[src/rtl/icache.sv]
// Direct-mapped, single-word-per-frame instruction cache with a blocking
// two-state fill engine and saturating hit/miss statistics.
module icache #(
    parameter int unsigned NSETS = 16
) (
    input  logic        CLK,
    input  logic        RST,
    input  logic        imemREN,
    input  logic [31:0] imemaddr,
    output logic        ihit,
    output logic [31:0] imemload,
    input  logic        flush,
    output logic        iREN,
    output logic [31:0] iaddr,
    input  logic        iwait,
    input  logic [31:0] iload,
    output logic [15:0] hit_count,
    output logic [15:0] miss_count
);

    localparam int unsigned IDX_W = $clog2(NSETS);
    localparam int unsigned TAG_W = 30 - IDX_W;

    localparam logic [0:0] IDLE  = 1'b0;
    localparam logic [0:0] FETCH = 1'b1;

    logic [0:0]       state_q, state_d;
    logic [31:0]      miss_addr_q;
    logic [NSETS-1:0] valid_q;
    logic [15:0]      hit_count_q, miss_count_q;

    logic [TAG_W-1:0] tag_mem  [NSETS];
    logic [31:0]      data_mem [NSETS];

    logic [IDX_W-1:0] req_index, miss_index;
    logic [TAG_W-1:0] req_tag, miss_tag;
    logic             hit;
    logic             fill;
    logic             start_miss;

    // Byte-offset bits of the request carry no information for word fetches.
    logic unused_addr_bits;
    assign unused_addr_bits = ^imemaddr[1:0];

    assign req_index  = imemaddr[IDX_W+1:2];
    assign req_tag    = imemaddr[31:IDX_W+2];
    assign miss_index = miss_addr_q[IDX_W+1:2];
    assign miss_tag   = miss_addr_q[31:IDX_W+2];

    assign hit = imemREN && (state_q == IDLE) && valid_q[req_index]
                 && (tag_mem[req_index] == req_tag);

    // Flush takes priority over a fill completing on the same edge.
    assign fill       = (state_q == FETCH) && !iwait && !flush;
    assign start_miss = (state_q == IDLE) && imemREN && !hit && !flush;

    always_comb begin
        state_d = state_q;
        case (state_q)
            IDLE: begin
                if (start_miss) begin
                    state_d = FETCH;
                end
            end
            FETCH: begin
                if (flush || !iwait) begin
                    state_d = IDLE;
                end
            end
            default: state_d = IDLE;
        endcase
    end

    always_ff @(posedge CLK or posedge RST) begin
        if (RST) begin
            state_q     <= IDLE;
            miss_addr_q <= 32'd0;
        end else begin
            state_q <= state_d;
            if (start_miss) begin
                miss_addr_q <= imemaddr;
            end
        end
    end

    always_ff @(posedge CLK or posedge RST) begin
        if (RST) begin
            valid_q <= '0;
        end else if (flush) begin
            valid_q <= '0;
        end else if (fill) begin
            valid_q[miss_index] <= 1'b1;
        end
    end

    // Tag and data arrays need no reset; valid bits gate every use.
    always_ff @(posedge CLK) begin
        if (fill) begin
            tag_mem[miss_index]  <= miss_tag;
            data_mem[miss_index] <= iload;
        end
    end

    always_ff @(posedge CLK or posedge RST) begin
        if (RST) begin
            hit_count_q  <= 16'd0;
            miss_count_q <= 16'd0;
        end else begin
            if (hit && (hit_count_q != 16'hFFFF)) begin
                hit_count_q <= hit_count_q + 16'd1;
            end
            if (start_miss && (miss_count_q != 16'hFFFF)) begin
                miss_count_q <= miss_count_q + 16'd1;
            end
        end
    end

    assign ihit       = hit;
    assign imemload   = hit ? data_mem[req_index] : 32'd0;
    assign iREN       = (state_q == FETCH);
    assign iaddr      = (state_q == FETCH) ? miss_addr_q : 32'd0;
    assign hit_count  = hit_count_q;
    assign miss_count = miss_count_q;

endmodule

[config.mk]
export PLATFORM = asap7
export DESIGN_NAME = icache
export DESIGN_NICKNAME = d
export VERILOG_FILES = /design/src/rtl/icache.sv
export SDC_FILE = /design/constraint.sdc
export NUM_CORES = 1
export LEC_CHECK = 0
export BUFFER_PORTS_ARGS = -buffer_cell BUFx3_ASAP7_75t_R
export CORE_MARGIN = 1.5
export CORE_UTILIZATION = 57
export CORNER = BC
export DETAILED_ROUTE_END_ITERATION = 8
export PLACE_DENSITY_LB_ADDON = 0.15
export SLEW_MARGIN = 15
export SYNTH_ARGS = -nofsm -noshare
export SYNTH_HDL_FRONTEND = slang
export SYNTH_SLANG_ARGS = --single-unit
[constraint.sdc]
# times in ps, capacitances in fF
create_clock -name CLK -period 382 [get_ports CLK]
set_input_delay 38.2 -clock CLK [delete_from_list [all_inputs] [get_ports CLK]]
set_output_delay 38.2 -clock CLK [all_outputs]
set_load 1 [all_outputs]
[asap7_excerpts/config.mk]
# Excerpt of asap7/config.mk
# The design's config.mk overrides what is set with ?=.
export DONT_USE_CELLS          = *x1p*_ASAP7* *xp*_ASAP7*
export DONT_USE_CELLS          += SDF* ICG*
export MIN_ROUTING_LAYER       ?= M2
export MIN_CLK_ROUTING_LAYER   ?= M4
export MAX_ROUTING_LAYER       ?= M7
[asap7_excerpts/tech.lef]
# Excerpt of asap7/lef/asap7_tech_1x_201209.lef
LAYER M1
  TYPE ROUTING ;
  DIRECTION VERTICAL ;
  PITCH 0.036 ;
  WIDTH 0.018 ;
END M1
LAYER M2
  TYPE ROUTING ;
  DIRECTION HORIZONTAL ;
  WIDTH 0.018 ;
  PITCH 0.045 0.036 ;
END M2
LAYER M3
  TYPE ROUTING ;
  DIRECTION VERTICAL ;
  PITCH 0.036 ;
  WIDTH 0.018 ;
END M3
LAYER M4
  TYPE ROUTING ;
  DIRECTION HORIZONTAL ;
  PITCH 0.048 ;
  WIDTH 0.024 ;
END M4
LAYER M5
  TYPE ROUTING ;
  DIRECTION VERTICAL ;
  PITCH 0.048 ;
  WIDTH 0.024 ;
END M5
LAYER M6
  TYPE ROUTING ;
  DIRECTION HORIZONTAL ;
  PITCH 0.064 ;
  WIDTH 0.032 ;
END M6
LAYER M7
  TYPE ROUTING ;
  DIRECTION VERTICAL ;
  PITCH 0.064 ;
  WIDTH 0.032 ;
  TYPE ROUTING ;
  DIRECTION VERTICAL ;
END M7
# Excerpt of asap7/lef/asap7sc7p5t_28_R_1x_220121a.lef
SITE asap7sc7p5t
  CLASS CORE ;
  SIZE 0.054 BY 0.270 ;
END asap7sc7p5t
[asap7_excerpts/setRC.tcl]
# Excerpt of asap7/setRC.tcl
# Resistance in kohm and capacitance in fF, per um of wire. Final timing uses extracted values instead.
set_layer_rc -layer M2 -resistance 4.62311E-02 -capacitance 1.84542E-01
set_layer_rc -layer M3 -resistance 3.63251E-02 -capacitance 1.53955E-01
set_layer_rc -layer M4 -resistance 2.03083E-02 -capacitance 1.89434E-01
set_layer_rc -layer M5 -resistance 1.93005E-02 -capacitance 1.71593E-01
set_layer_rc -layer M6 -resistance 1.18619E-02 -capacitance 1.76146E-01
set_layer_rc -layer M7 -resistance 1.25311E-02 -capacitance 1.47030E-01
set_wire_rc -signal -resistance 3.23151E-02 -capacitance 1.73323E-01
set_wire_rc -clock -resistance 5.13971E-02 -capacitance 1.44549E-01
[asap7_excerpts/cells.lib]
/* An excerpt, not the whole library; the values are those that the flow read. It holds, for a
   selection of cell families, the type with the most total area after synthesis of run 1. It also
   covers part of the worst setup path after layout of run 1. Some of that path's arcs have their
   delay table, with only the index points near the path's slews and loads. Of an arc's conditions,
   only those that set its delay on the path are kept. Further tables are examples, with their first
   few index points only. Units and nominal conditions, the same in each file, are given once. Other
   cells, attributes and tables are omitted. */
/* asap7/lib/NLDM/asap7sc7p5t_AO_RVT_FF_nldm_211120.lib.gz */
library (asap7sc7p5t_AO_RVT_FF_nldm_211120) {
  delay_model : table_lookup;
  capacitive_load_unit (1,ff);
  leakage_power_unit : "1pW";
  time_unit : "1ps";
  voltage_unit : "1V";
  nom_temperature : 0;
  nom_voltage : 0.77;
  operating_conditions (PVT_0P77V_0C) {
    process : 1;
    temperature : 0;
    voltage : 0.77;
  }
  lu_table_template (delay_template_7x7_x1) {
    variable_1 : input_net_transition;
    variable_2 : total_output_net_capacitance;
  }
  power_lut_template (power_template_7x7_x1) {
    variable_1 : input_transition_time;
    variable_2 : total_output_net_capacitance;
  }
  cell (AO211x2_ASAP7_75t_R) {
    area : 0.23328;
    pin (Y) {
      direction : output;
      function : "(A1 * A2) + (B) + (C)";
      timing () {
        related_pin : "C";
        timing_sense : positive_unate;
        timing_type : combinational;
        when : "(A1 * !A2 * !B)";
        cell_fall (delay_template_7x7_x1) {
          index_1 ("10, 20");
          index_2 ("1.44, 2.88");
          values ( \
            "17.4305, 19.9253", \
            "20.1324, 22.6113" \
          );
        }
      }
    }
    pin (A1) {
      direction : input;
      capacitance : 0.99904;
    }
    pin (A2) {
      direction : input;
      capacitance : 0.946684;
    }
    pin (B) {
      direction : input;
      capacitance : 0.903784;
    }
    pin (C) {
      direction : input;
      capacitance : 0.944065;
    }
  }
  cell (AO21x1_ASAP7_75t_R) {
    area : 0.08748;
    leakage_power () {
      value : 82.0151;
    }
    pin (Y) {
      direction : output;
      function : "(A1 * A2) + (B)";
      internal_power () {
        related_pin : "B";
        when : "(!A1 * !A2)";
        rise_power (power_template_7x7_x1) {
          index_1 ("5, 10");
          index_2 ("0.72, 1.44");
          values ( \
            "0.124563, 0.130423", \
            "0.118582, 0.123404" \
          );
        }
      }
    }
    pin (A1) {
      direction : input;
      capacitance : 0.620008;
    }
    pin (A2) {
      direction : input;
      capacitance : 0.634173;
    }
    pin (B) {
      direction : input;
      capacitance : 0.634463;
    }
  }
}
/* asap7/lib/NLDM/asap7sc7p5t_INVBUF_RVT_FF_nldm_220122.lib.gz */
library (asap7sc7p5t_INVBUF_RVT_FF_nldm_211120) {
  lu_table_template (delay_template_7x7_x1) {
    variable_1 : input_net_transition;
    variable_2 : total_output_net_capacitance;
  }
  cell (BUFx6f_ASAP7_75t_R) {
    area : 0.1458;
    pin (Y) {
      direction : output;
      function : "A";
      timing () {
        related_pin : "A";
        timing_sense : positive_unate;
        timing_type : combinational;
        cell_rise (delay_template_7x7_x1) {
          index_1 ("5, 10, 20");
          index_2 ("5.76, 11.52, 23.04");
          values ( \
            "12.8783, 15.8158, 21.211", \
            "14.4453, 17.3573, 22.7503", \
            "17.0001, 19.9247, 25.3504" \
          );
        }
      }
    }
    pin (A) {
      direction : input;
      capacitance : 1.33316;
    }
  }
}
/* asap7/lib/NLDM/asap7sc7p5t_OA_RVT_FF_nldm_211120.lib.gz */
library (asap7sc7p5t_OA_RVT_FF_nldm_211120) {
  lu_table_template (delay_template_7x7_x1) {
    variable_1 : input_net_transition;
    variable_2 : total_output_net_capacitance;
  }
  cell (OA211x2_ASAP7_75t_R) {
    area : 0.11664;
    leakage_power () {
      value : 109.87;
    }
    pin (Y) {
      direction : output;
      function : "(A1 * B * C) + (A2 * B * C)";
      timing () {
        related_pin : "B";
        timing_sense : positive_unate;
        timing_type : combinational;
        when : "(A1 * A2 * C)";
        cell_fall (delay_template_7x7_x1) {
          index_1 ("5, 10");
          index_2 ("1.44, 2.88, 5.76");
          values ( \
            "25.5709, 28.4498, 33.0229", \
            "27.1545, 30.0301, 34.6137" \
          );
        }
      }
    }
    pin (A1) {
      direction : input;
      capacitance : 0.541166;
    }
    pin (A2) {
      direction : input;
      capacitance : 0.570419;
    }
    pin (B) {
      direction : input;
      capacitance : 0.437017;
    }
    pin (C) {
      direction : input;
      capacitance : 0.447261;
    }
  }
}
/* asap7/lib/NLDM/asap7sc7p5t_SIMPLE_RVT_FF_nldm_211120.lib.gz */
library (asap7sc7p5t_SIMPLE_RVT_FF_nldm_250407) {
  lu_table_template (delay_template_7x7) {
    variable_1 : input_net_transition;
    variable_2 : total_output_net_capacitance;
  }
  cell (AND4x2_ASAP7_75t_R) {
    area : 0.11664;
    pin (Y) {
      direction : output;
      function : "(A * B * C * D)";
      timing () {
        related_pin : "A";
        timing_sense : positive_unate;
        timing_type : combinational;
        cell_rise (delay_template_7x7) {
          index_1 ("10, 20");
          index_2 ("1.44, 2.88");
          values ( \
            "25.0184, 28.2908", \
            "27.6553, 30.9214" \
          );
        }
      }
    }
    pin (A) {
      direction : input;
      capacitance : 0.656848;
    }
    pin (B) {
      direction : input;
      capacitance : 0.613642;
    }
    pin (C) {
      direction : input;
      capacitance : 0.611367;
    }
    pin (D) {
      direction : input;
      capacitance : 0.629098;
    }
  }
}
/* asap7/lib/NLDM/asap7sc7p5t_SEQ_RVT_FF_nldm_220123.lib */
library (asap7sc7p5t_SEQ_RVT_FF_nldm_220123) {
  lu_table_template (delay_template_7x7) {
    variable_1 : input_net_transition;
    variable_2 : total_output_net_capacitance;
  }
  power_lut_template (passive_power_template_7x1) {
    variable_1 : input_transition_time;
  }
  cell (DFFASRHQNx1_ASAP7_75t_R) {
    area : 0.37908;
    pin (QN) {
      direction : output;
      function : "IQN";
      timing () {
        related_pin : "CLK";
        timing_sense : non_unate;
        timing_type : rising_edge;
        cell_fall (delay_template_7x7) {
          index_1 ("10, 20");
          index_2 ("1.44, 2.88, 5.76");
          values ( \
            "41.9779, 48.2945, 57.9249", \
            "44.7739, 51.0991, 60.73" \
          );
        }
      }
    }
    pin (CLK) {
      direction : input;
      capacitance : 0.503152;
    }
    pin (D) {
      direction : input;
      capacitance : 0.623429;
    }
    pin (RESETN) {
      direction : input;
      capacitance : 0.802909;
    }
    pin (SETN) {
      direction : input;
      capacitance : 1.16446;
    }
    ff (IQN,IQNN) {
      clear : "!SETN";
      clocked_on : "CLK";
      next_state : "!D";
      preset : "!RESETN";
    }
  }
  cell (DFFHQNx1_ASAP7_75t_R) {
    area : 0.2916;
    leakage_power () {
      value : 150.698;
    }
    pin (QN) {
      direction : output;
      function : "IQN";
    }
    pin (CLK) {
      direction : input;
      capacitance : 0.52201;
      internal_power () {
        when : "(!D * !QN)";
        fall_power (passive_power_template_7x1) {
          index_1 ("5, 10");
          values ( \
            "0.729938, 0.724046" \
          );
        }
      }
    }
    pin (D) {
      direction : input;
      capacitance : 0.62135;
    }
    ff (IQN,IQNN) {
      clocked_on : "CLK";
      next_state : "!D";
    }
  }
}
Word level (Yosys, flattened, before mapping)
Memory sizes are Yosys's and may differ from the RTL's.
Index checks and enable logic that the tools add are counted.
{"block": "classes", "addsub": 2, "n_reduce_logical": 15, "n_eq_ne": 3, "magnitude_cmp": 3, "mux": 13, "bitwise_logic": 2}
{"cell": "$mux 32", "count": 2}
{"cell": "$add 16x1->16 const B", "count": 2}
{"cell": "$mux 16", "count": 2}
{"cell": "$ne 16x16->1 const B", "count": 2}
{"cell": "$eq 26x26->1", "count": 1}
{"cell": "$or 16x16->16", "count": 1}
{"cell": "$logic_and 1x1->1", "count": 10}
{"cell": "$lt 4x5->1 const B", "count": 2}
{"cell": "$mux 1", "count": 6}
{"cell": "$bmux 1 s4", "count": 1}
{"cell": "$demux 1 s4", "count": 1}
{"cell": "$ge 4x1->1 const B", "count": 1}
{"cell": "$logic_not 1->1", "count": 3}
{"cell": "$pmux 1 s2", "count": 1}
{"cell": "$reduce_bool 2->1", "count": 1}
{"cell": "$logic_or 1x1->1", "count": 1}
{"cell": "$not 1->1", "count": 1}
{"block": "totals", "reg_bits": 81, "n_memories": 2, "output_inout_bits": 98, "inputBits": 69, "ramBits": 928, "elab_cells": 45}
{"memory": "data_mem", "words": 16, "word_bits": 32, "rd": 1, "rd_clocked_by_memory_dff": 0, "write_ports": 1, "line_no": "33", "rtl": "logic [31:0] data_mem [NSETS];"}
{"memory": "tag_mem", "words": 16, "word_bits": 26, "rd": 1, "rd_clocked_by_memory_dff": 0, "write_ports": 1, "line_no": "32", "rtl": "logic [TAG_W-1:0] tag_mem [NSETS];"}

Depth between registers and ports, before layout
Gate-level depths: netlist of run 1.
{"block": "logic_depth", "depth_word": 9, "ltp_mapped": 17, "ltp_nobuf": 10}

Worst setup path before layout of run 1
Ideal clock, no wire load.
{"block": "synth_path", "kind": "input-to-output", "start": "input imemaddr[2]", "end": "output imemload[22]", "arrival_ps": 321.3, "cell_stages": 14, "path_slack_ps": 22.5, "path_buffers": 6, "t_required_ps": 343.8, "cell_sequence": "BUFx6f -> INVx2 -> BUFx2 -> BUFx2 -> OA211x2 -> OR4x1 -> AND2x2 -> XOR2x2 -> AND5x1 -> AND4x1 -> BUFx6f -> BUFx6f -> BUFx3 -> OA21x2"}
{"block": "synth_between", "elab_chain_len": 5, "word_cells_on_any_way": 8, "classes_between": "eq/ne: 1; mux: 3; reduce/logical: 2; memory: 2"}
{"item": "start: declaration", "line_no": "9", "rtl": "input logic [31:0] imemaddr,"}
{"item": "parallel branches: the longest is 3 deep, another holds $mem_v2 16x26"}
{"item": "$logic_and 1x1->1 (*)", "line_no": "51", "rtl": "&& (tag_mem[req_index] == req_tag);"}
{"item": "net ihit", "line_no": "10", "rtl": "output logic ihit,"}
{"item": "$mux 32 (*)", "line_no": "119", "rtl": "assign imemload = hit ? data_mem[req_index] : 32'd0;"}
{"item": "end: declaration", "line_no": "11", "rtl": "output logic [31:0] imemload,"}
Mark *: on every way through the listed nets, which the timed path passes. The select of a mux whose other input is x is not followed.

Final worst setup path of run 1
{"block": "layout_path", "start": "register valid_q[10]", "end": "output imemload[11]"}
{"block": "layout_between", "elab_chain_len": 5}
{"item": "start: declaration", "line_no": "29", "rtl": "logic [NSETS-1:0] valid_q;"}
{"item": "start signal: assignment", "line_no": "88", "rtl": "valid_q <= '0;"}
{"item": "start signal: assignment", "line_no": "90", "rtl": "valid_q <= '0;"}
{"item": "start signal: indexed assignment", "line_no": "92", "rtl": "valid_q[miss_index] <= 1'b1;"}
{"item": "$bmux 1 s4", "line_no": "50", "rtl": "assign hit = imemREN && (state_q == IDLE) && valid_q[req_index]"}
{"item": "$mux 1 (implied by the code)", "line_no": "50"}
{"item": "$logic_and 1x1->1", "line_no": "50"}
{"item": "$logic_and 1x1->1", "line_no": "51"}
{"item": "$mux 32", "line_no": "119"}
No other way between the ends. The select of a mux whose other input is x is not followed.

Use of the excerpt's cells after synthesis of run 1
{"cell_type": "DFFHQNx1", "count": 928, "area_um2": 270.605}
{"cell_type": "AO21x1", "count": 754, "area_um2": 65.960}
{"cell_type": "OA211x2", "count": 362, "area_um2": 42.224}
{"cell_type": "DFFASRHQNx1", "count": 81, "area_um2": 30.705}
{"cell_type": "BUFx6f", "count": 10, "area_um2": 1.458}
{"cell_type": "AO211x2", "count": 6, "area_um2": 1.400}
{"cell_type": "other types (37)", "count": 3368, "area_um2": 293.014}
{"cell_type": "total", "count": 5509, "area_um2": 705.366}

Slew, load and delay along the final worst setup path of run 1
Extracted parasitics: loads include the wires, and delays are computed at the effective capacitance, not at the whole load.
{"block": "layout_path_start", "kind": "reg-to-output", "launch_clock_arrival_ps": 80.6}
{"cell_type": "DFFASRHQNx1", "arc": "CLK -> QN", "edges": "rise -> fall", "input_wire_delay_ps": 0.0, "input_slew_ps": 14.4, "load_fF": 2.91, "arc_delay_ps": 49.4, "out_arrival_ps": 130.0}
{"cell_type": "AND2x2", "arc": "A -> Y", "edges": "fall -> fall", "input_wire_delay_ps": 0.6, "input_slew_ps": 27.5, "load_fF": 3.57, "arc_delay_ps": 24.5, "out_arrival_ps": 155.2}
{"cell_type": "AO211x2", "arc": "C -> Y", "edges": "fall -> fall", "input_wire_delay_ps": 1.4, "input_slew_ps": 14.3, "load_fF": 0.59, "arc_delay_ps": 17.1, "out_arrival_ps": 173.7}
{"cell_type": "OA211x2", "arc": "B -> Y", "edges": "fall -> fall", "input_wire_delay_ps": 0.0, "input_slew_ps": 5.7, "load_fF": 0.71, "arc_delay_ps": 24.3, "out_arrival_ps": 198.1}
{"cell_type": "OA33x2", "arc": "B2 -> Y", "edges": "fall -> fall", "input_wire_delay_ps": 0.1, "input_slew_ps": 9.3, "load_fF": 3.43, "arc_delay_ps": 30.5, "out_arrival_ps": 228.6}
{"cell_type": "INVx1", "arc": "A -> Y", "edges": "fall -> rise", "input_wire_delay_ps": 1.2, "input_slew_ps": 18.5, "load_fF": 0.68, "arc_delay_ps": 8.2, "out_arrival_ps": 238.0}
{"cell_type": "AND5x1", "arc": "A -> Y", "edges": "rise -> rise", "input_wire_delay_ps": 0.1, "input_slew_ps": 9.4, "load_fF": 0.73, "arc_delay_ps": 25.8, "out_arrival_ps": 263.9}
{"cell_type": "AND5x1", "arc": "A -> Y", "edges": "rise -> rise", "input_wire_delay_ps": 0.1, "input_slew_ps": 12.4, "load_fF": 1.07, "arc_delay_ps": 27.5, "out_arrival_ps": 291.4}
{"cell_type": "AND4x2", "arc": "A -> Y", "edges": "rise -> rise", "input_wire_delay_ps": 0.1, "input_slew_ps": 14.0, "load_fF": 2.27, "arc_delay_ps": 27.9, "out_arrival_ps": 319.4}
{"cell_type": "BUFx6f", "arc": "A -> Y", "edges": "rise -> rise", "input_wire_delay_ps": 0.2, "input_slew_ps": 14.6, "load_fF": 12.63, "arc_delay_ps": 16.9, "out_arrival_ps": 336.4}
{"cell_type": "BUFx12f", "arc": "A -> Y", "edges": "rise -> rise", "input_wire_delay_ps": 0.8, "input_slew_ps": 17.7, "load_fF": 12.43, "arc_delay_ps": 14.7, "out_arrival_ps": 352.0}
{"cell_type": "OA21x2", "arc": "B -> Y", "edges": "rise -> rise", "input_wire_delay_ps": 11.6, "input_slew_ps": 37.8, "load_fF": 0.80, "arc_delay_ps": 20.2, "out_arrival_ps": 383.9}
{"cell_type": "BUFx3", "arc": "A -> Y", "edges": "rise -> rise", "input_wire_delay_ps": 0.1, "input_slew_ps": 7.3, "load_fF": 1.22, "arc_delay_ps": 12.0, "out_arrival_ps": 395.9}
{"block": "layout_path_end", "arrival_ps": 396.1, "t_required_ps": 343.8, "path_slack_ps": -52.3}

==> results of run 1 <==
## final timing paths
check                      slack (ps)  depth (start not counted)               to             from
setup / recovery                  -52                         12     imemload[11]      valid_q[10]
hold / removal                      6                          4  data_mem[3][31]        iload[31]
setup reg to reg                   -2                         14  miss_addr_q[11]      valid_q[10]
hold reg to reg                    35                          1  tag_mem[15][13]  tag_mem[15][13]
max in group asynchronous         330                          6     hit_count[0]              RST
min in group asynchronous          11                          6    miss_count[4]              RST
## kinds of logic (layout without fill, tap and decap cells)
logic type,Yosys count,in the layout,share of synthesized area
buffers and inverters,930,1106,0.0818
other,1,81,0.0000620
AOI/OAI and AO/OA,1747,1747,0.258
xor gates and xnor gates,40,40,0.00920
and+or+nand+nor,1782,1782,0.223
DFF,1009,1009,0.427
## power groups by stage
stage,clock network (mW),registers [mW],logic (mW)
2_1_floorplan,0,5.87,2.10
3_3_place_gp,0,6.04,2.24
3_5_place_dp,0,6.04,2.26
4_1_cts,3.08,5.91,2.32
5_1_grt,3.19,5.94,2.44
6_report,3.08,5.90,2.34
## synthesized netlist by cell type, drive strengths merged (12+ instances only)
cell type,number
OA21,154
OR3,127
AOI22,19
OA33,12
OR2,37
AND2,420
BUF,529
INV,401
NAND2,435
OR4,21
OAI21,42
AND4,12
AND3,323
OA211,362
AO21,754
DFFASRHQN,81
AOI21,353
XNOR2,37
NOR2,386
DFFHQN,928
AO22,28
## metal layers
| metal | track usage | up-vias |
|---|---|---|
| M7 | 0 | - |
| M6 | 0 | 0 |
| M5 | 0.0142 | 0 |
| M4 | 0.0305 | 274 |
| M3 | 0.287 | 3479 |
| M2 | 0.357 | 28300 |
| M1 | - | 18800 |
## what timing repair did
action | 4_1_cts | 5_1_grt
pin swaps | 6 | 3
setup endpoints to repair | 33 | 55
endpoints found under the hold margin | 582 | 0
gates resized for setup | 9 | 6
setup buffers | 6 | 1
hold buffers | 191 | 0
cloned | 2 | 0
## final cells by class
type	count	area share
tie	81	0.00467
clock inverter	17	0.00213
timing repair buffer	610	0.0744
multi-input combinational	3569	0.458
clock buffer	78	0.0284
tap	323	0.0124
inverter	401	0.0232
sequential	1009	0.397
## per-stage QoR
stage | setup TNS, ps | setup WS (ps) | hold WS (ps) | cell area (um^2) | utilization
6_report | -1557 | -52.3 | 6.16 | 759 | 0.620
5_1_grt | -2222 | -70.8 | 0.332 | 759 | 0.620
3_3_place_gp | -690 | -19.9 | 34.6 | 720 | 0.588
4_1_cts | -1742 | -57.7 | 0.0694 | 759 | 0.620
3_5_place_dp | -628 | -19.2 | 35.0 | 720 | 0.588
2_1_floorplan | 0 | 22.5 | 34.0 | 709 | -
## worst max-delay path, stage by stage, from the launching register on
cell and delay, ps:
DFFASRHQNx1 49, AND2x2 25, AO211x2 17, OA211x2 24
OA33x2 30, INVx1 8, AND5x1 26, AND5x1 27
AND4x2 28, BUFx6f 17, BUFx12f 15, OA21x2 20
BUFx3 12
## placed cells by master, fill, tap and decap left out, drive strengths merged, types with 19 or more instances in the layout
cell,n
BUF,688
AND3,323
NOR2,386
OA21,154
INV,417
OA211,362
DFFASRHQN,81
AO22,28
AOI21,353
AO21,754
AND2,420
XNOR2,37
TIEHI,81
AOI22,19
DFFHQN,928
OR3,127
OR4,21
NAND2,435
OR2,37
OAI21,42
## registers in the layout (all words and copies together), names as in the netlist
signal,count
tag_mem,416
valid_q,16
iREN,1
hit_count,16
miss_count,16
miss_addr_q,32
data_mem,512
==> results.toml, run 1 <==
[power_and_ir_drop]
p_per_area_mw_per_mm2 = 14900
power.leakage_nw = 511
design_power_total_mw = 11.3
swShare = 0.278
p_comb_frac = 0.206
clkPwrFrac = 0.272
internal_power_mw = 8.18
p_switching_mw = 3.15
worst_ir_drop_vdd_uv = 5380
seq_power_share = 0.521

[hold_path]
hold_path_class = "primary input to flop"

[die]
rows = 129
coreArea_mm2 = 0.00122
start_util = 0.576
dieArea_mm2 = 0.00146
dieWidth_um = 38.2
io_pins = 167
chipHeight_um = 38.2

[route]
wl_um = 17600
drt-pass1-iter-count = 4
drc = 0
drtIter0Drc = 1280
routed.top_layer = "M5"
wl_m3_um = 8460
routed_via_density = 8.34
routed-wl-m4_um = 2240
route.detailed.wl_per_inst_um = 2.90
ant_nets = 0
num_vias = 50800
wl_m2_um = 6680

[global_routing]
grt_pass1_wl_um = 25900
grt_max_degree = 99
grt_pass1_vias = 43600
grt-ovfl-total = 0
grtUsageTotal = 0.141

[timing]
slew_headroom = 0.261
fin_crit_ps = 434
final_max_slew_viol_count = 0
rsz0062_at_grt = "yes"
clock.fmax_mhz = 2300
setup_viol = 44
worstMarginPinSlew_ps = 236
hold_viol = 0
min_period_over_period = 1.14
clock_skew_ps = 10.2
setup_ws_ps = -52.3

[yosys]
ys_top_cells_by_area = "DFFHQNx1 38%, AO21x1 9.4%, OA211x2 6.0%"
ys_types = 43
syn_area_per_cell_um2 = 0.128
yosysSeqAreaShare = 0.427
ys.flop_type = "DFFHQNx1"
yosysWarnings = 1
synthCells = 5509
synth_seq_cells = 1009
synth_top_area_frac = 0.384
synthArstFlopShare = 0.0803
syn_area_um2 = 705
yosys.area.top_type = "DFFHQNx1"

[layout]
drive_gt1_frac = 0.306
seqCellArea_um2 = 301
synthToLayoutAreaGrowth_pct = 7.59
num-nets-final = 5793
fin_cells = 6088
n_antenna_cell = 0
multi_input_area_um2 = 347
fillers = 6323

[worst_setup_path]
cp.arrival_ps = 396
worstSetupEndpointType = "output port"
worstPathMaxFanout = 6
crit_type = "flop to output port"
worstSetupStartpointType = "flop"
critPathRequiredTime_ps = 344

[cts]
cts_made_buffers = 52
path_clk_slew_ps = 22
clock_latency_ps = 85
clockBufferDepth = 3
htreeDepth = 2
cts_root_buffer = "BUFx8"
cts_tree = "done"
cts_sinks = 1009

[placed_design]
place.gp.congestion = 0.607
place_inst = 5794
dpl.hpwl_um = 11100
port_buffers = 166

[status]
status = "finished with violations"
violations = "negative setup slack"

[job]
max_cap_viol_count = 0
Power figures use the tool's default switching activity.
==> inputs of run 2 (changes only) <==
--- a/config.mk
+++ b/config.mk
@@ -6,11 +6,12 @@
 export NUM_CORES = 1
 export LEC_CHECK = 0
 export BUFFER_PORTS_ARGS = -buffer_cell BUFx3_ASAP7_75t_R
-export CORE_MARGIN = 1.5
-export CORE_UTILIZATION = 57
+export CORE_MARGIN = 1
+export CORE_UTILIZATION = 40
 export CORNER = BC
 export DETAILED_ROUTE_END_ITERATION = 8
 export PLACE_DENSITY_LB_ADDON = 0.15
+export SETUP_SLACK_MARGIN = 10.0
 export SLEW_MARGIN = 15
 export SYNTH_ARGS = -nofsm -noshare
 export SYNTH_HDL_FRONTEND = slang
==> run 2 against run 1 <==
  * The run still ends with negative setup slack unresolved
  * Fmax shrank 1.2%
  * Clock skew is 2.7 ps higher
  * Non-clock buffer count is 69 higher
  * Die area rose by 33%
  * Combinational power increased by 4%
  * Clock-buffer cell count grew 6
  * Global-route usage is 2.4 points lower
  * Critical path type is now primary input to output port
  * Highest routed layer is now M7
==> results.toml, run 2 (synthesized netlist as in run 1, its figures left out) <==
[route]
drc = 0
drt-pass1-iter-count = 4
ant_nets = 0
wl_um = 19700
num_vias = 50900
drtIter0Drc = 1047
route.detailed.wl_per_inst_um = 3.15
routed_via_density = 8.16

[layout]
regMostFlops = "data_mem"
stdcell_area_um2 = 770
drive_gt1_frac = 0.316
fillers = 8821
final_util = 0.438
final_common_cell = "DFFHQNx1"
multi_input_area_um2 = 347
num-nets-final = 5865
final_cell_mix = "928 x DFFHQNx1, 754 x AO21x1, 430 x NAND2x1"
seqCellArea_um2 = 301
largest_reg_flops = 512
reg_top3 = "data_mem: 512 flops, tag_mem: 416 flops, miss_addr_q: 32 flops"
n_antenna_cell = 0
synthToLayoutAreaGrowth_pct = 9.09

[worst_setup_path]
worstPathMaxFanout = 82
worstSetupEndpointType = "output port"
critPathRequiredTime_ps = 344
worstSetupStartpointType = "primary input"
crit_type = "primary input to output port"
cp.arrival_ps = 401

[cts]
cts_tree = "done"
clock_latency_ps = 88
htreeDepth = 2
cts_root_buffer = "BUFx8"
path_clk_slew_ps = 14
cts_sinks = 1009
clockBufferDepth = 3
cts_made_buffers = 55

[global_routing]
grt_max_degree = 127
grt_pass1_wl_um = 28000
grt-ovfl-total = 0
grtUsageTotal = 0.117
grt_pass1_vias = 43400

[placed_design]
place_area_um2 = 724
place_worst_setup_slack_ps = -16.5
place.gp.congestion = 0.587
dpl.hpwl_um = 12400
port_buffers = 166

[timing]
slew_headroom = 0.105
setup_ws_ps = -57.5
fin_setup_tns_ps = -1734
hold_viol = 0
clock_skew_ps = 12.8
setup_viol = 33
fin_crit_ps = 439
min_period_over_period = 1.15
rsz0062_at_grt = "yes"
worstMarginPinSlew_ps = 286
clock.fmax_mhz = 2280
final_max_slew_viol_count = 0

[power_and_ir_drop]
worst_ir_drop_vdd_uv = 6730
design_power_total_mw = 11.7
p_switching_mw = 3.25
p_per_area_mw_per_mm2 = 15100
swShare = 0.279
clkPwrFrac = 0.285
internal_power_mw = 8.40
p_comb_frac = 0.208
seq_power_share = 0.507
power.leakage_nw = 520

[die]
dieWidth_um = 44.0
dieArea_mm2 = 0.00194
rows = 155
chipHeight_um = 44.0
coreArea_mm2 = 0.00176
io_pins = 167
start_util = 0.402

[status]
status = "finished with violations"
violations = "negative setup slack"

[hold_path]
hold_path_class = "primary input to flop"

[job]
max_cap_viol_count = 0
-- run 2: worst paths after layout --
kind | start | to | slack, ps | cells past startpoint
min in group asynchronous | RST | iREN | 14 | 6
hold reg to reg | tag_mem[1][10] | tag_mem[1][10] | 35 | 1
setup reg to reg | tag_mem[6][14] | hit_count[7] | 17 | 14
hold / removal | iload[21] | data_mem[13][21] | 9 | 4
max in group asynchronous | RST | hit_count[15] | 315 | 6
setup / recovery | imemaddr[2] | imemload[22] | -57 | 9
-- run 2: final cells by class --
cell class / instances / area share
Clock buffer: 84 / 0.0306
Clock inverter: 20 / 0.00267
Inverter: 401 / 0.0229
Multi-Input combinational cell: 3569 / 0.451
Sequential cell: 1009 / 0.392
Tap cell: 388 / 0.0147
Tie cell: 81 / 0.00460
Timing Repair Buffer: 679 / 0.0814
-- run 2: power groups by stage --
| stage | Combinational [mW] | Sequential, mW | Clock (mW) |
|---|---|---|---|
| 2_1_floorplan | 2.10 | 5.87 | 0 |
| 3_3_place_gp | 2.29 | 6.04 | 0 |
| 3_5_place_dp | 2.30 | 6.04 | 0 |
| 4_1_cts | 2.41 | 5.91 | 3.35 |
| 5_1_grt | 2.54 | 5.94 | 3.46 |
| 6_report | 2.43 | 5.90 | 3.32 |
-- run 2: metrics by stage --
stage | hold slack [ps] | instances
2_1_floorplan | 34.0 | 5589
3_3_place_gp | 34.6 | 5875
3_5_place_dp | 35.0 | 5875
4_1_cts | 0.0727 | 6214
5_1_grt | 2.28 | 6231
6_report | 8.53 | 6231
-- run 2: routing by layer --
metal,track usage,routed length [um],vias up
M7,0.000171,3,-
M6,0,11,2
M5,0.0126,275,5
M4,0.0214,1590,222
M3,0.236,9330,2591
M2,0.302,8430,29100
M1,-,-,18900
-- run 2: critical path, stage by stage --
cell     delay (ps)
BUFx10           15
BUFx6f           28
BUFx3            33
BUFx6f           34
OA211x2          72
OR3x1            22
OA211x2          28
OA21x2           18
BUFx3            12
-- run 2: repair_timing --
action	CTS	global route
endpoints found under the hold margin	593	0
pin swaps	5	4
hold buffers	232	0
gates cloned	1	0
setup buffers	2	16
endpoints found under the setup margin	33	34
gates resized for setup	10	3
==> inputs of run 3 (changes only) <==
--- a/config.mk
+++ b/config.mk
@@ -9,6 +9,7 @@
 export CORE_MARGIN = 1
 export CORE_UTILIZATION = 40
 export CORNER = BC
+export CTS_BUF_LIST = BUFx2_ASAP7_75t_R BUFx4_ASAP7_75t_R BUFx8_ASAP7_75t_R
 export DETAILED_ROUTE_END_ITERATION = 8
 export PLACE_DENSITY_LB_ADDON = 0.15
 export SETUP_SLACK_MARGIN = 10.0
==> run 3 against run 2 <==
  * The run still ends with negative setup slack unresolved
  * Clock skew down 6.1 ps
  * Sequential power about the same
  * Final area up 0.18%
  * Sequential share of layout area down 0.071 points
  * Critical path type unchanged
==> results.toml, run 3 (synthesized netlist as in run 1, its figures left out) <==
[worst_setup_path]
crit_type = "primary input to output port"
rr_endpoint = "hit_count[7]"
path_buf_inv = 5
regToRegStartpoint = "tag_mem[2][14]"
slowest_delay_ps = 72
rr_worst_depth = 14
r2r_setup_slack_ps = 20
critPathRequiredTime_ps = 344
worstSetupStartpointType = "primary input"
cp_top_family = "buffers and inverters"
cp.arrival_ps = 398
worstPathMaxFanout = 82
critPathSlowestCell = "OA211x2"
cp_cell_sequence = "BUFx10, BUFx6f, BUFx3, BUFx6f, OA211x2, OR3x1, OA211x2, OA21x2, BUFx3"
worstSetupEndpointType = "output port"
cp-startpoint = "imemaddr[2]"
cp.depth = 9
crit_end = "imemload[22]"

[die]
io_pins = 167
coreArea_mm2 = 0.00176
start_util = 0.402
chipHeight_um = 44.0
dieArea_mm2 = 0.00194
rows = 155
dieWidth_um = 44.0

[timing]
final_max_slew_viol_count = 0
holdWs_ps = 12.7
fin_crit_ps = 436
worstMarginPinSlew_ps = 295
setup_viol = 33
setup_ws_ps = -54.2
rsz0062_at_grt = "yes"
hold_viol = 0
clock.fmax_mhz = 2290
clock_skew_ps = 6.71
min_period_over_period = 1.14
slew_headroom = 0.0769

[cts]
cts_sinks = 1009
cts_tree = "done"
clock_latency_ps = 81
cts_root_buffer = "BUFx8"
clockBufferDepth = 3
htreeDepth = 3
path_clk_slew_ps = 12
cts_made_buffers = 118

[placed_design]
dpl.hpwl_um = 12400
place.gp.congestion = 0.587
port_buffers = 166

[route]
drt-pass1-iter-count = 4
drc = 0
drtIter0Drc = 1140
route.detailed.wl_per_inst_um = 3.16
ant_nets = 0
wl_um = 19900
routed_via_density = 8.18
num_vias = 51500

[layout]
num-nets-final = 5888
final_cell_mix = "928 x DFFHQNx1, 754 x AO21x1, 430 x NAND2x1"
final_util = 0.439
regMostFlops = "data_mem"
n_antenna_cell = 0
reg_top3 = "data_mem: 512 flops, tag_mem: 416 flops, miss_addr_q: 32 flops"
synthToLayoutAreaGrowth_pct = 9.29
drive_gt1_frac = 0.324
largest_reg_flops = 512
final_common_cell = "DFFHQNx1"

[global_routing]
grt-ovfl-total = 0
grtUsageTotal = 0.120
grt_pass1_vias = 44000
grt_pass1_wl_um = 28300
grt_max_degree = 127

[power_and_ir_drop]
worst_ir_drop_vdd_uv = 4790
p_per_area_mw_per_mm2 = 15200
power.leakage_nw = 518

[hold_path]
hold_path_class = "primary input to flop"
hp-start = "iwait"

[status]
status = "finished with violations"
violations = "negative setup slack"

[job]
max_cap_viol_count = 0
## run 3: cell count changes in the layout (fill, tap and decap cells not counted), sizes merged
cell,delta
BUF,+68
CKINVDC,-1
INV,+2
## run 3: final cells by class
type	instances	area, um^2
repair buffers	639	59.4
clock buffers	192	28.7
tie cells	81	3.54
fillers	8884	985
well taps	388	11.3
flip-flops and latches	1009	301
inverters	401	17.7
multi-input cells	3569	347
clock inverters	21	1.56
## run 3: how the worst min path moves through the flow
stage | endpoint | slack, ps | cells after the start
after floorplan | tag_mem[12][2] | 34 | 1
after global placement | tag_mem[6][17] | 35 | 1
after detailed placement | tag_mem[6][17] | 35 | 1
after CTS | miss_addr_q[25] | 0.07 | 5
after global routing | data_mem[10][1] | 4 | 5
final | iREN | 13 | 6
## run 3: power breakdown
group	internal, mW	switching (mW)	leakage (nW)
clock	1.88	1.51	25.1
sequential	5.28	0.642	142
combinational	1.32	1.07	351
total	8.47	3.22	518
## run 3: per-layer routing
metal  wire [um]  global-route usage  vias to the layer above
M6             0           0.0000316                        2
M1             -                   -                    19000
M3          9430               0.238                     2763
M7             9            0.000483                        -
M2          8380               0.302                    29500
M5           311              0.0171                        2
M4          1780              0.0250                      291
## run 3: repair_timing
item,in CTS,in global routing
hold buffers,198,0
gates cloned,1,0
resized for setup,10,2
endpoints found under the hold margin,593,0
pin swaps,5,1
setup buffers,2,11
endpoints found under the setup margin,33,34
## run 3: metrics by stage
| step | setup WS [ps] | total power, mW | instances | area (um^2) | setup TNS [ps] |
|---|---|---|---|---|---|
| floorplan | 22.5 | 7.97 | 5589 | 709 | 0 |
| global placement | -17.0 | 8.33 | 5875 | 724 | -844 |
| detailed placement | -16.5 | 8.34 | 5875 | 724 | -662 |
| CTS | -56.6 | 11.7 | 6289 | 770 | -1789 |
| global route | -59.7 | 12.0 | 6300 | 771 | -1835 |
| finish | -54.2 | 11.7 | 6300 | 771 | -1493 |
## run 3: worst reg2reg max path: stages (launching register included)
cell and delay, ps:
DFFHQNx1 45, AND2x2 20, AO21x1 15, AO22x1 21
OA33x2 30, AOI22x1 14, AND5x1 29, AND5x1 31
AND4x2 32, BUFx6f 18, BUFx6f 17, BUFx3 14
BUFx3 17, AND4x1 26, XNOR2x1 17
